$ cat src/rtl/rr_mux_arbiter_if.sv
// Valid/ready stream with a packet delimiter.
// The arbiter uses the slave view on each requester and the master view toward the consumer.
interface rr_mux_arbiter_if #(
  parameter int DATA_W = 8
);
  logic              valid;
  logic              ready;
  logic [DATA_W-1:0] data;
  logic              last;

  modport master (output valid, output data, output last, input ready);
  modport slave  (input valid, input data, input last, output ready);
endinterface

$ cat src/rtl/rr_mux_arbiter.sv
// Two-way round-robin packet arbiter feeding a registered 2:1 stream mux.
// The grant is held from the first beat of a packet through its last beat.
module rr_mux_arbiter #(
  parameter int DATA_W = 8
) (
  input  logic              clk,
  input  logic              rst_n,
  rr_mux_arbiter_if.slave   in0,
  rr_mux_arbiter_if.slave   in1,
  rr_mux_arbiter_if.master  out,
  output logic              sel,
  output logic              busy
);

  typedef enum logic [1:0] {IDLE, GRANT0, GRANT1} state_t;

  state_t            state;
  state_t            state_nxt;
  logic              ptr;
  logic              rdy0;
  logic              rdy1;
  logic              xfer0;
  logic              xfer1;
  logic              out_valid_r;
  logic              out_last_r;
  logic [DATA_W-1:0] out_data_r;

  assign xfer0 = in0.valid & rdy0;
  assign xfer1 = in1.valid & rdy1;

  // sel follows the granted requester and keeps its old value while idle
  always_ff @(posedge clk or negedge rst_n) begin
    if (!rst_n) begin
      state <= IDLE;
      ptr   <= 1'b1;
      sel   <= 1'b0;
    end else begin
      state <= state_nxt;
      if (xfer0 && in0.last) ptr <= 1'b0;
      else if (xfer1 && in1.last) ptr <= 1'b1;
      if (state_nxt == GRANT1) sel <= 1'b1;
      else if (state_nxt == GRANT0) sel <= 1'b0;
    end
  end

  // Re-arbitrate on the last-beat edge so back-to-back packets have no idle bubble
  always_comb begin
    state_nxt = state;
    case (state)
      IDLE: begin
        if (in0.valid && in1.valid) state_nxt = ptr ? GRANT0 : GRANT1;
        else if (in0.valid)         state_nxt = GRANT0;
        else if (in1.valid)         state_nxt = GRANT1;
      end
      GRANT0: begin
        if (xfer0 && in0.last) begin
          if (in1.valid)      state_nxt = GRANT1;
          else if (in0.valid) state_nxt = GRANT0;
          else                state_nxt = IDLE;
        end
      end
      GRANT1: begin
        if (xfer1 && in1.last) begin
          if (in0.valid)      state_nxt = GRANT0;
          else if (in1.valid) state_nxt = GRANT1;
          else                state_nxt = IDLE;
        end
      end
      default: state_nxt = IDLE;
    endcase
  end

  // Readies depend only on state and the output register, never on the requesters' valids
  always_comb begin
    rdy0 = 1'b0;
    rdy1 = 1'b0;
    busy = (state != IDLE);
    if (state == GRANT0) rdy0 = !out_valid_r || out.ready;
    if (state == GRANT1) rdy1 = !out_valid_r || out.ready;
  end

  assign in0.ready = rdy0;
  assign in1.ready = rdy1;

  // A new transfer reloads the register even while the old beat drains, for 1 beat/cycle
  always_ff @(posedge clk or negedge rst_n) begin
    if (!rst_n) begin
      out_valid_r <= 1'b0;
      out_data_r  <= '0;
      out_last_r  <= 1'b0;
    end else if (xfer0 || xfer1) begin
      out_valid_r <= 1'b1;
      out_data_r  <= (state == GRANT1) ? in1.data : in0.data;
      out_last_r  <= (state == GRANT1) ? in1.last : in0.last;
    end else if (out.ready) begin
      out_valid_r <= 1'b0;
    end
  end

  assign out.valid = out_valid_r;
  assign out.data  = out_data_r;
  assign out.last  = out_last_r;

endmodule

$ cat src/flat_wrapper.sv
// flat-port wrapper written by rule: the top's interface ports become plain ports
module rr_mux_arbiter_flat 
#(
  parameter int DATA_W = 8
)
  (clk, rst_n, sel, busy, in0_valid, in0_data, in0_last, in0_ready, in1_valid, in1_data, in1_last, in1_ready, out_valid, out_data, out_last, out_ready);
  rr_mux_arbiter_if #(.DATA_W(DATA_W)) in0_i ();
  rr_mux_arbiter_if #(.DATA_W(DATA_W)) in1_i ();
  rr_mux_arbiter_if #(.DATA_W(DATA_W)) out_i ();
  input  logic clk;
  input  logic rst_n;
  output logic sel;
  output logic busy;
  input wire logic [$bits(in0_i.valid)-1:0] in0_valid;
  input wire logic [$bits(in0_i.data)-1:0] in0_data;
  input wire logic [$bits(in0_i.last)-1:0] in0_last;
  output wire logic [$bits(in0_i.ready)-1:0] in0_ready;
  input wire logic [$bits(in1_i.valid)-1:0] in1_valid;
  input wire logic [$bits(in1_i.data)-1:0] in1_data;
  input wire logic [$bits(in1_i.last)-1:0] in1_last;
  output wire logic [$bits(in1_i.ready)-1:0] in1_ready;
  output wire logic [$bits(out_i.valid)-1:0] out_valid;
  output wire logic [$bits(out_i.data)-1:0] out_data;
  output wire logic [$bits(out_i.last)-1:0] out_last;
  input wire logic [$bits(out_i.ready)-1:0] out_ready;
  assign in0_i.valid = in0_valid;
  assign in0_i.data = in0_data;
  assign in0_i.last = in0_last;
  assign in0_ready = in0_i.ready;
  assign in1_i.valid = in1_valid;
  assign in1_i.data = in1_data;
  assign in1_i.last = in1_last;
  assign in1_ready = in1_i.ready;
  assign out_valid = out_i.valid;
  assign out_data = out_i.data;
  assign out_last = out_i.last;
  assign out_i.ready = out_ready;
  rr_mux_arbiter #(.DATA_W(DATA_W)) u_core (.clk(clk), .rst_n(rst_n), .in0(in0_i), .in1(in1_i), .out(out_i), .sel(sel), .busy(busy));
endmodule
$ cat config.mk
export PLATFORM = ihp-sg13g2
export DESIGN_NAME = rr_mux_arbiter_flat
export DESIGN_NICKNAME = d
export VERILOG_FILES = /design/src/rtl/rr_mux_arbiter_if.sv /design/src/rtl/rr_mux_arbiter.sv /design/src/flat_wrapper.sv
export SDC_FILE = /design/constraint.sdc
export NUM_CORES = 1
export LEC_CHECK = 0
export ABC_CLOCK_PERIOD_IN_PS = 1100
export BUFFER_PORTS_ARGS = -buffer_cell sg13g2_buf_2
export CAP_MARGIN = 25
export CORE_MARGIN = 30
export CORE_UTILIZATION = 30
export CTS_BUF_LIST = sg13g2_buf_8
export DETAILED_ROUTE_END_ITERATION = 7
export PLACE_DENSITY = 0.58
export SLEW_MARGIN = 10
export SYNTH_ARGS = -nofsm -noshare
export SYNTH_HDL_FRONTEND = slang
export SYNTH_SLANG_ARGS = --single-unit
$ cat constraint.sdc
create_clock -name clk -period 1.1 [get_ports clk]
set_input_delay 0.11 -clock clk [delete_from_list [all_inputs] [get_ports clk]]
set_output_delay 0.11 -clock clk [all_outputs]
set_load 0.005 [all_outputs]
# ---- Yosys cells after proc, flatten, opt, wreduce, memory -nomap -nowiden
# Index checks and enable logic that the tools add are counted.
dict set report totals {
  input_bits 23
  memories 0
  ramBits 0
  latch_bits 0
  out_inout_bits 14
  regBits 14
  wordCells 44
  romBits 0
}
dict set report classes {
  muxes 21
  n_div 0
  eq_ne 4
  mul 0
  shift 0
  n_bitwise 2
  reduce_logical 11
  add_sub_neg 0
  n_lt_le_gt_ge 0
}
# op n
set op_table {}
lappend op_table {{2-bit 2-to-1 mux} 9}
lappend op_table {{1-bit 2-to-1 mux} 10}
lappend op_table {{8-bit 2-to-1 mux} 1}
lappend op_table {{2-bit nonzero test} 4}
lappend op_table {{2-bit case mux with 3 select lines} 1}
lappend op_table {{2-bit by 1-bit == test with 1-bit output, second input constant} 2}
lappend op_table {{2-bit == test, second input constant} 2}
lappend op_table {{1-bit logical AND} 3}
lappend op_table {{1-bit bitwise AND} 2}
lappend op_table {{2-bit logical NOT} 1}
lappend op_table {{1-bit logical OR} 2}
lappend op_table {{1-bit logical NOT} 1}

# ---- Longest topological paths before layout
# Gate-level depths: netlist (run 1).
dict set report logic_depth {
  word_depth 10
  mapped_depth 6
  depth_no_buf 4
}

# ---- Worst setup path before layout (run 1)
# No wires, ideal clock.
dict set report synth_path {
  kind {register to register}
  startpoint {reg u_core.state[0]}
  endpoint {reg u_core.out_data_r[0], in the netlist u_core.out.data[0]}
  setup_ns 0.122
  setup_slack_ns 0.179
  stages_incl_launch_ff 7
  synth_period_minus_slack_ns 0.921
  n_path_buf 2
  arrival_time_ns 0.799
  t_required_ns 0.978
  cell_sequence {dfrbpq_1 -> nand2b_2 -> buf_8 -> nor2_2 -> a21o_2 -> buf_8 -> mux2_1}
}
dict set report synth_via {
  elab_chain_len 4
  word_cells_on_any_way 8
  cone_classes {2 x eq/ne; 3 x mux; 2 x bitwise; 1 x reduce/logical}
}
# item line_no
set synth_lines {}
lappend synth_lines {{start: declaration} rr_mux_arbiter.sv:17} ;# state_t state;
lappend synth_lines {{start signal: assignment} rr_mux_arbiter.sv:38} ;# state <= state_nxt;
lappend synth_lines {{2-bit == test} rr_mux_arbiter.sv:79} ;# if (state == GRANT1) rdy1 = !out_valid_r || out.ready;
lappend synth_lines {{1-bit 2-to-1 mux} rr_mux_arbiter.sv:79}
lappend synth_lines {{via in1_ready} flat_wrapper.sv:21} ;# output wire logic [$bits(in1_i.ready)-1:0] in1_ready;
lappend synth_lines {{1-bit bitwise AND} rr_mux_arbiter.sv:29} ;# assign xfer1 = in1.valid & rdy1;
lappend synth_lines {{1-bit logical OR} rr_mux_arbiter.sv:91} ;# end else if (xfer0 || xfer1) begin
lappend synth_lines {{end signal: assignment} rr_mux_arbiter.sv:93} ;# out_data_r <= (state == GRANT1) ? in1.data : in0.data;
lappend synth_lines {{end: declaration} rr_mux_arbiter.sv:26} ;# logic [DATA_W-1:0] out_data_r;
# The timed path passes the listed nets, and every way through them passes these cells.
# A chain may end at the register's enable or synchronous reset.

# ---- Worst setup path in the final report (run 1)
dict set report layout_path {
  startpoint {reg u_core.state[1]}
  endpoint {reg u_core.out_data_r[5], in the netlist u_core.out.data[5]}
}
dict set report layout_via {
  elab_chain_len 4
  word_cells_on_any_way 8
  cone_classes {2 x eq/ne; 3 x mux; 2 x bitwise; 1 x reduce/logical}
}
# item line_no
set layout_lines {}
lappend layout_lines {{2-bit by 1-bit == test with 1-bit output or 2-bit == test (tied branches)} {rr_mux_arbiter.sv:78, rr_mux_arbiter.sv:79, rr_mux_arbiter.sv:93}}
lappend layout_lines {{1-bit 2-to-1 mux (on tied branches)} {rr_mux_arbiter.sv:78, rr_mux_arbiter.sv:79}}
lappend layout_lines {{1-bit bitwise AND (on tied branches)} {rr_mux_arbiter.sv:28, rr_mux_arbiter.sv:29}}
lappend layout_lines {{1-bit logical OR} rr_mux_arbiter.sv:91}
# Parallel ways exist; a longest one is shown, timed or not.

==> impl_metrics.tcl, run 1 <==
set metrics [dict create \
    status "complete, no violations" \
    drive_gt1_frac 0.553 \
    port_buffers 36 \
    initial_core_util 0.318 \
    clk_latency_ps 130 \
    yosysSeqAreaShare 0.503 \
    final_cell_count_no_fill 103 \
    cts-buffers-inserted 3 \
    holdPathStages 3 \
    critPathMaxStageDelay_ps 200 \
    cts_root_buffer "buf_8" \
    antenna_cells 0 \
    yosysWarningCount 1 \
    clock_path_buffers 2 \
    critPathMaxFanout 7 \
    cts-hold-fix-buffers 0 \
    route.detailed.drc 0 \
    maxSlewHeadroom 0.922 \
    die-width_um 127 \
    period_share 0.936 \
    taps 0 \
    routed_via_density 5.53 \
    rows 17 \
    fin_ws_ps 70.9 \
    rsz0062_at_grt "false" \
    netlist_area_sq_um 1360 \
    r2r_start "u_core.state[1]" \
    r2r_end "u_core.out.data[5]" \
    maxCapViolCount 0 \
    vias 570 \
    ios 37 \
    grt_pass1_wl_mm 4.57 \
    coreArea_sq_um 4290 \
    layout_common_cells "buf_2, dfrbpq_1, mux2_2, mux2_1" \
    hold_violations 0 \
    yosys_register_bits 14 \
    critPathBufInv 1 \
    ir_worst_vdd_mv 4.04 \
    crit_required_ps 1110 \
    place_inst 100 \
    grt_max_degree 9 \
    start_kind "register" \
    critPathArrivalTime_ps 1040 \
    synthTopCellsByArea "dfrbpq_1, mux2_2, mux2_1" \
    firstDrtPassIters 4 \
    place_area_sq_um 1680 \
    finalCriticalPeriod_ps 1030 \
    wirelength_mm 3.24 \
    gr-total-overflow 0 \
    setup-tns-final_ps 0 \
    synth.distinct_cells 23 \
    first_global_vias 655 \
    finalSetupViolations 0 \
    hold_start "in0_last" \
    cts_max_level 1 \
    syn_nets 86 \
    gp_congestion 0.519 \
    min_path_type "input port to register" \
    fmax_mhz 972 \
    synth_area_leader_cell "dfrbpq_1" \
    final_common_cell "buf_2" \
    post-place-ws_ps 88.7 \
    hold-path-endpoint "u_core.ptr" \
    crit_type "register to register" \
    drtIter0Drc 11 \
    slew_viol_final 0 \
    cp_slowest_cell "dfrbpq_1" \
    clkTransAtPathRegs_ps 30 \
    die-area_sq_um 16200 \
    synthCells 63 \
    skew_ps 5.06 \
    grt_util_all_layers 0.0279 \
    regToRegSetupSlack_ps 70 \
    synth_area_per_cell_sq_um 21.6 \
    end_kind "register" \
    worstMarginPinSlew_ps 197 \
    power_leakage_uw 0.167 \
    nets 128 \
    r2r.worst_path.cells 5 \
    hpwl_mm 2.79 \
    path_delay_family "simple AND/OR/NAND/NOR gates" \
    antenna_found_initial 0 \
    drtAntennaViolNets 0 \
    drv_fanout 0 \
    post-cts-setup-buffers 0 \
    die_h_um 127 \
    crit_chain "nand2b_1 -> nor3_2 -> a21o_2 -> buf_8 -> mux2_1" \
    cts.repair.resized 0 \
    clock_sinks 14 \
    areaGrowthSynthToFinish_pct 28.8 \
    wl_per_cell_um 31.4 \
    yosysTopAreaCellShare 0.503 \
    cts_tree "built" \
    final_area_sq_um 1750 \
    power_density_nw_per_um2 1300 \
]
## worst max path at each step
stage          slack [ps]  depth (start not counted)            endpoint            start
5_1_grt                 1                          5  u_core.out.data[0]  u_core.state[1]
3_3_place_gp          140                          5  u_core.out.data[3]  u_core.state[1]
4_1_cts                70                          5  u_core.out.data[4]  u_core.state[1]
6_report               70                          5  u_core.out.data[5]  u_core.state[1]
2_1_floorplan         180                          6  u_core.out.data[0]  u_core.state[0]
3_5_place_dp           90                          5  u_core.out.data[4]  u_core.state[1]
## final cells by class
class / instances / area (sq um)
clock buffers: 3 / 70.8
fillers: 278 / 2530
inverters: 4 / 21.8
multi-input cells: 43 / 608
flip-flops and latches: 14 / 686
repair buffers: 39 / 368
## registers in the layout, indices dropped and copies added (netlist names)
name,flops
u_core.out.data,8
u_core.sel,1
u_core.ptr,1
u_core.state,2
u_core.out.valid,1
u_core.out.last,1
## synthesized netlist by cell type
| cell type | n |
|---|---|
| nand4_1 | 2 |
| and2_1 | 1 |
| dfrbpq_1 | 14 |
| mux2_2 | 9 |
| mux2_1 | 9 |
| a21o_1 | 2 |
| nand2b_2 | 1 |
| nand2_1 | 2 |
| nor2_1 | 1 |
| o21ai_1 | 1 |
| buf_8 | 2 |
| a21oi_1 | 1 |
| a221oi_1 | 1 |
| nor3_2 | 1 |
| nor3_1 | 1 |
| nand2b_1 | 3 |
| nor2b_2 | 1 |
| or2_2 | 1 |
| nor2b_1 | 3 |
| a22oi_1 | 1 |
| nor2_2 | 1 |
| a21o_2 | 1 |
| inv_1 | 4 |
## power by group
| group | total [uW] | switching (uW) | internal (uW) |
|---|---|---|---|
| logic | 832 | 306 | 525 |
| clock network | 318 | 117 | 201 |
| registers | 1130 | 88.9 | 1040 |
| total | 2280 | 512 | 1770 |
## kinds of logic (layout without fill, tap and decap cells)
family | count (synthesis) | in the layout | synth area share
muxes | 18 | 18 | 0.252
AOI/OAI and AO/OA | 7 | 7 | 0.0612
buffers and inverters | 6 | 46 | 0.0506
DFF | 14 | 14 | 0.503
and+or+nand+nor | 18 | 18 | 0.133
## worst reg2reg max path: stages (launching register included)
cell and delay (ps):
dfrbpq_1 200, nand2b_1 150, nor3_2 140, a21o_2 150, buf_8 100, mux2_1 160
## routing by layer
| layer | wire length (um) | global-route usage | share of wire | vias to the layer above |
|---|---|---|---|---|
| Metal3 | 1760 | 0.0548 | 0.54 | 5 |
| Metal1 | - | - | - | 312 |
| Metal2 | 1460 | 0.0564 | 0.45 | 253 |
| Metal4 | 19 | 0 | 0.0059 | 0 |
| Metal5 | 0 | 0 | 0 | - |
## through the flow
step                total power, uW   util  hold WS [ps]
global placement               1990  0.393           302
global route                   2420  0.409           219
detailed placement             2000  0.393           306
finish                         2280  0.409           207
floorplan                      1690      -           207
CTS                            2320  0.409           197
(Power assumes the default switching activity.)
==> run 2: changes to the inputs <==
--- a/config.mk
+++ b/config.mk
@@ -5,15 +5,16 @@
 export SDC_FILE = /design/constraint.sdc
 export NUM_CORES = 1
 export LEC_CHECK = 0
-export ABC_CLOCK_PERIOD_IN_PS = 1100
+export ABC_CLOCK_PERIOD_IN_PS = 850
 export BUFFER_PORTS_ARGS = -buffer_cell sg13g2_buf_2
 export CAP_MARGIN = 25
+export CELL_PAD_IN_SITES_DETAIL_PLACEMENT = 0
+export CELL_PAD_IN_SITES_GLOBAL_PLACEMENT = 1
 export CORE_MARGIN = 30
 export CORE_UTILIZATION = 30
 export CTS_BUF_LIST = sg13g2_buf_8
 export DETAILED_ROUTE_END_ITERATION = 7
-export PLACE_DENSITY = 0.58
-export SLEW_MARGIN = 10
+export PLACE_DENSITY = 0.72
 export SYNTH_ARGS = -nofsm -noshare
 export SYNTH_HDL_FRONTEND = slang
 export SYNTH_SLANG_ARGS = --single-unit
==> constraint.sdc (replaced) <==
create_clock -name clk -period 0.85 [get_ports clk]
set_input_delay 0.085 -clock clk [delete_from_list [all_inputs] [get_ports clk]]
set_output_delay 0.085 -clock clk [all_outputs]
set_load 0.005 [all_outputs]
==> impl_metrics.tcl, run 2 (synthesis results as in run 1) <==
set metrics [dict create \
    status "finished, violations left" \
    violations "negative setup slack" \
    wirelength_mm 3.40 \
    cts_max_level 1 \
    grt_pass1_wl_mm 4.90 \
    areaGrowthSynthToFinish_pct 39.7 \
    slew_viol_final 0 \
    crit_chain "nand2b_2 -> nor2_2 -> a21o_2 -> buf_8 -> mux2_1" \
    clkTransAtPathRegs_ps 30 \
    swShare 0.228 \
    grt_util_all_layers 0.0284 \
    initial_core_util 0.318 \
    min_path_type "input port to register" \
    fin_ws_ps -37.5 \
    finalCriticalPeriod_ps 888 \
    route.metal4.wl_um 15 \
    taps 0 \
    seq_power_share 0.467 \
    vias 617 \
    finalSetupViolations 9 \
    cts_tree "built" \
    regToRegSetupSlack_ps -40 \
    drv_fanout 0 \
    die_h_um 127 \
    drive_gt1_frac 0.568 \
    coreArea_sq_um 4290 \
    layout_common_cells "buf_2, dfrbpq_1, mux2_2, mux2_1, buf_1" \
    hpwl_mm 2.94 \
    cts-buffers-inserted 3 \
    critPathMaxStageDelay_ps 180 \
    cell_internal_pwr_uw 2430 \
    critPathArrivalTime_ps 900 \
    maxCapViolCount 0 \
    r2r.worst_path.cells 5 \
    gp_congestion 0.533 \
    drt-metal2-wl_mm 1.54 \
    p_switching_uw 716 \
    port_buffers 36 \
    seqCellArea_sq_um 689 \
    cp_slowest_cell "dfrbpq_2" \
    clockPowerShare 0.131 \
    maxSlewHeadroom 0.929 \
    period_share 1.04 \
    start_kind "register" \
    critPathBufInv 1 \
    holdPathStages 3 \
    die-area_sq_um 16200 \
    clock_sinks 14 \
    antenna_cells 0 \
    ir_worst_vdd_mv 4.21 \
    cts_root_buffer "buf_8" \
    comb_power_share 0.402 \
    nets 142 \
    final_util 0.444 \
    drtAntennaViolNets 0 \
    worstMarginPinSlew_ps 179 \
    firstDrtPassIters 4 \
    skew_ps 0.849 \
    wl_per_cell_um 28.8 \
    crit_type "register to register" \
    fillers 268 \
    grt_max_degree 9 \
    path_delay_family "simple AND/OR/NAND/NOR gates" \
    end_kind "register" \
    crit_required_ps 860 \
    dr_wl_metal3_mm 1.84 \
    route.detailed.drc 0 \
    final_common_cell "buf_2" \
    gr-total-overflow 0 \
    fmax_mhz 1130 \
    largest_reg_flops 8 \
    r2r_end "u_core.out.data[6]" \
    drtIter0Drc 15 \
    critPathMaxFanout 5 \
    rsz0062_at_grt "true" \
    rows 17 \
    first_global_vias 694 \
    ios 37 \
    die-width_um 127 \
    r2r_start "u_core.state[0]" \
    power_leakage_uw 0.161 \
    routed_via_density 5.23 \
    cts-hold-fix-buffers 0 \
    clock_path_buffers 2 \
    hold_violations 0 \
    hold-path-endpoint "u_core.ptr" \
    antenna_found_initial 0 \
    clk_latency_ps 130 \
    hold_start "in0_last" \
    power_density_nw_per_um2 1650 \
    power_uw 3150 \
    multi_input_area_sq_um 622 \
]
[run 2: changes by cell type in the layout (fill, tap and decap cells not counted)]
| cell | delta |
|---|---|
| a21oi_1 | -1 |
| a21oi_2 | +1 |
| buf_1 | +9 |
| buf_2 | +4 |
| buf_8 | +1 |
| dfrbpq_1 | -2 |
| dfrbpq_2 | +2 |
| inv_1 | +1 |
| nand2b_1 | -1 |
| nand2b_2 | +1 |
| nor2b_1 | -1 |
| nor2b_2 | +1 |
[run 2: how the worst max path moves through the flow]
stage,slack (ps),from,depth (start not counted),endpoint
after floorplan,-50,u_core.state[0],6,u_core.out.data[0]
after global placement,-10,u_core.state[0],5,u_core.out.data[4]
after detailed placement,-50,u_core.state[1],5,u_core.out.data[6]
after CTS,-30,u_core.state[0],5,u_core.out.data[6]
after global routing,-70,u_core.out.valid,5,u_core.sel
final,-40,u_core.state[0],5,u_core.out.data[6]
[run 2: cell type report]
class | count | share of cell area
multi-input cells | 43 | 0.327
repair buffers | 53 | 0.259
clock buffers | 3 | 0.0372
clock inverters | 1 | 0.00286
inverters | 4 | 0.0114
flip-flops and latches | 14 | 0.362
[run 2: metrics by stage]
step	cells	area, sq um	hold slack (ps)	TNS (ps)	worst slack [ps]
2_1_floorplan	63	1360	182	-474	-52.7
6_report	118	1900	168	-269	-37.5
4_1_cts	118	1890	163	-220	-32.8
5_1_grt	118	1900	176	-737	-74.2
3_5_place_dp	111	1760	291	-297	-46.0
3_3_place_gp	111	1760	293	-100	-12.7
[run 2: worst register-to-register path: stages, from the launching register on]
cell      delay (ps)
dfrbpq_2         180
nand2b_2         120
nor2_2            70
a21o_2           140
buf_8             90
mux2_1           150
[run 2: metal layers]
metal	GRT usage	part of all wire	vias to the layer above
Metal5	0	0	-
Metal4	0	0.0044	0
Metal3	0.0544	0.54	4
Metal2	0.0595	0.45	270
Metal1	-	-	343
[run 2: power groups by stage]
| stage | combinational [uW] | clock [uW] | sequential (uW) |
|---|---|---|---|
| 2_1_floorplan | 715 | 0 | 1470 |
| 3_3_place_gp | 1170 | 0 | 1470 |
| 3_5_place_dp | 1190 | 0 | 1480 |
| 4_1_cts | 1270 | 426 | 1470 |
| 5_1_grt | 1380 | 447 | 1510 |
| 6_report | 1260 | 414 | 1470 |
[run 2: timing repair]
action,4_1_cts,5_1_grt
pin swaps,3,4
resized for setup,4,6
setup endpoints to repair,11,15
setup buffers,3,2
==> run 3: changes to the inputs <==
--- a/config.mk
+++ b/config.mk
@@ -14,7 +14,9 @@
 export CORE_UTILIZATION = 30
 export CTS_BUF_LIST = sg13g2_buf_8
 export DETAILED_ROUTE_END_ITERATION = 7
-export PLACE_DENSITY = 0.72
+export GPL_ROUTABILITY_DRIVEN = 1
+export PLACE_DENSITY_LB_ADDON = 0.1
+export RECOVER_POWER = 50
 export SYNTH_ARGS = -nofsm -noshare
 export SYNTH_HDL_FRONTEND = slang
 export SYNTH_SLANG_ARGS = --single-unit
==> impl_metrics.tcl, run 3 (synthesis results as in run 1) <==
set metrics [dict create \
    status "finished, violations left" \
    violations "negative setup slack" \
    drv_fanout 0 \
    drive_gt1_frac 0.504 \
    wl_per_cell_um 28.3 \
    finalCriticalPeriod_ps 887 \
    fmax_mhz 1130 \
    drtIter0Drc 14 \
    grt_util_all_layers 0.0284 \
    clk_latency_ps 130 \
    gp_congestion 0.520 \
    antenna_found_initial 0 \
    fillers 265 \
    routed_via_density 5.13 \
    cts_root_buffer "buf_8" \
    cell_internal_pwr_uw 2390 \
    grt_pass1_wl_mm 4.74 \
    cts_tree "built" \
    taps 0 \
    final_common_cell "buf_2" \
    largest_reg_flops 8 \
    clock_sinks 14 \
    hold_violations 0 \
    initial_core_util 0.318 \
    rsz0062_at_grt "true" \
    crit_required_ps 860 \
    critPathArrivalTime_ps 900 \
    holdPathStages 3 \
    end_kind "register" \
    vias 600 \
    critPathMaxFanout 6 \
    critPathBufInv 1 \
    die_h_um 127 \
    r2r.worst_path.cells 5 \
    gr-total-overflow 0 \
    skew_ps 2.51 \
    die-area_sq_um 16200 \
    final_util 0.438 \
    start_kind "register" \
    ir_worst_vdd_mv 11.5 \
    rows 17 \
    areaGrowthSynthToFinish_pct 37.7 \
    critPathMaxStageDelay_ps 190 \
    clockPowerShare 0.133 \
    nets 141 \
    coreArea_sq_um 4290 \
    cts-buffers-inserted 3 \
    route.detailed.drc 0 \
    power_density_nw_per_um2 1650 \
    maxCapViolCount 0 \
    path_delay_family "simple AND/OR/NAND/NOR gates" \
    min_path_type "input port to register" \
    power_leakage_uw 0.163 \
    cp_slowest_cell "dfrbpq_2" \
    finalSetupViolations 11 \
    wirelength_mm 3.31 \
    drtAntennaViolNets 0 \
    comb_power_share 0.390 \
    cts-hold-fix-buffers 0 \
    crit_type "register to register" \
    port_buffers 36 \
    clock_path_buffers 2 \
    cts_max_level 1 \
    firstDrtPassIters 3 \
    post-place-ws_ps -47.3 \
    ios 37 \
    cp.depth 5 \
    maxSlewHeadroom 0.911 \
    die-width_um 127 \
    antenna_cells 0 \
    worstMarginPinSlew_ps 224 \
    fin_ws_ps -36.8 \
    seq_power_share 0.476 \
    p_switching_uw 692 \
    clkTransAtPathRegs_ps 30 \
    grt_max_degree 9 \
    hpwl_mm 2.84 \
    period_share 1.04 \
    layout_common_cells "buf_2, buf_1, dfrbpq_1" \
    crit_chain "nand2b_2 -> nor2_2 -> a21o_2 -> buf_8 -> mux2_1" \
    swShare 0.224 \
    first_global_vias 703 \
    slew_viol_final 0 \
]
## run 3: cell count changes in the layout (fill, tap and decap cells not counted), sizes merged
| cell | delta |
|---|---|
| buf | -1 |
## run 3: worst min-delay path, delay by kind of cell
kind / cells / cell delay (ps)
AOI/OAI and AO/OA: 1 / 80
buffers and inverters: 2 / 100
## run 3: routing by layer
| layer | GRT usage | routed length, um |
|---|---|---|
| Metal3 | 0.0497 | 1480 |
| Metal4 | 0 | 0 |
| Metal2 | 0.0653 | 1830 |
| Metal5 | 0 | 0 |
## run 3: area by class of cell
cell class | instances | area, sq um | share of cell area
Inverter | 4 | 21.8 | 0.0116
Timing Repair Buffer | 52 | 477 | 0.254
Clock buffer | 3 | 70.8 | 0.0377
Clock inverter | 1 | 5.44 | 0.00290
Sequential cell | 14 | 688 | 0.367
Multi-Input combinational cell | 43 | 613 | 0.327
## run 3: per-stage QoR
stage | total power (uW) | area (sq um) | TNS [ps] | hold slack, ps | cells
detailed placement | 2670 | 1770 | -305 | 291 | 110
global placement | 2670 | 1770 | -88.5 | 289 | 110
floorplan | 2180 | 1360 | -474 | 182 | 63
CTS | 3140 | 1880 | -235 | 165 | 116
global route | 3270 | 1880 | -979 | 185 | 117
finish | 3090 | 1880 | -276 | 174 | 117
## run 3: timing repair
action | in CTS | in global routing
pin swaps | 2 | 0
setup buffers | 2 | 2
resized for setup | 3 | 0
endpoints found under the setup margin | 12 | 15
## run 3: power by group through the flow
stage | Sequential (uW) | Clock, uW | Combinational, uW
2_1_floorplan | 1470 | 0 | 715
3_3_place_gp | 1480 | 0 | 1190
3_5_place_dp | 1490 | 0 | 1190
4_1_cts | 1480 | 423 | 1230
5_1_grt | 1500 | 444 | 1320
6_report | 1470 | 411 | 1200
## run 3: path summary, 6_finish.rpt
path                       slack (ps)            start            endpoint
min reg2reg                       290       u_core.sel          u_core.sel
min                               170         in0_last          u_core.ptr
max in group asynchronous         270            rst_n  u_core.out.data[4]
max reg2reg                       -40  u_core.state[0]  u_core.out.data[7]
min in group asynchronous         310            rst_n    u_core.out.valid
max                               -40  u_core.state[0]  u_core.out.data[7]
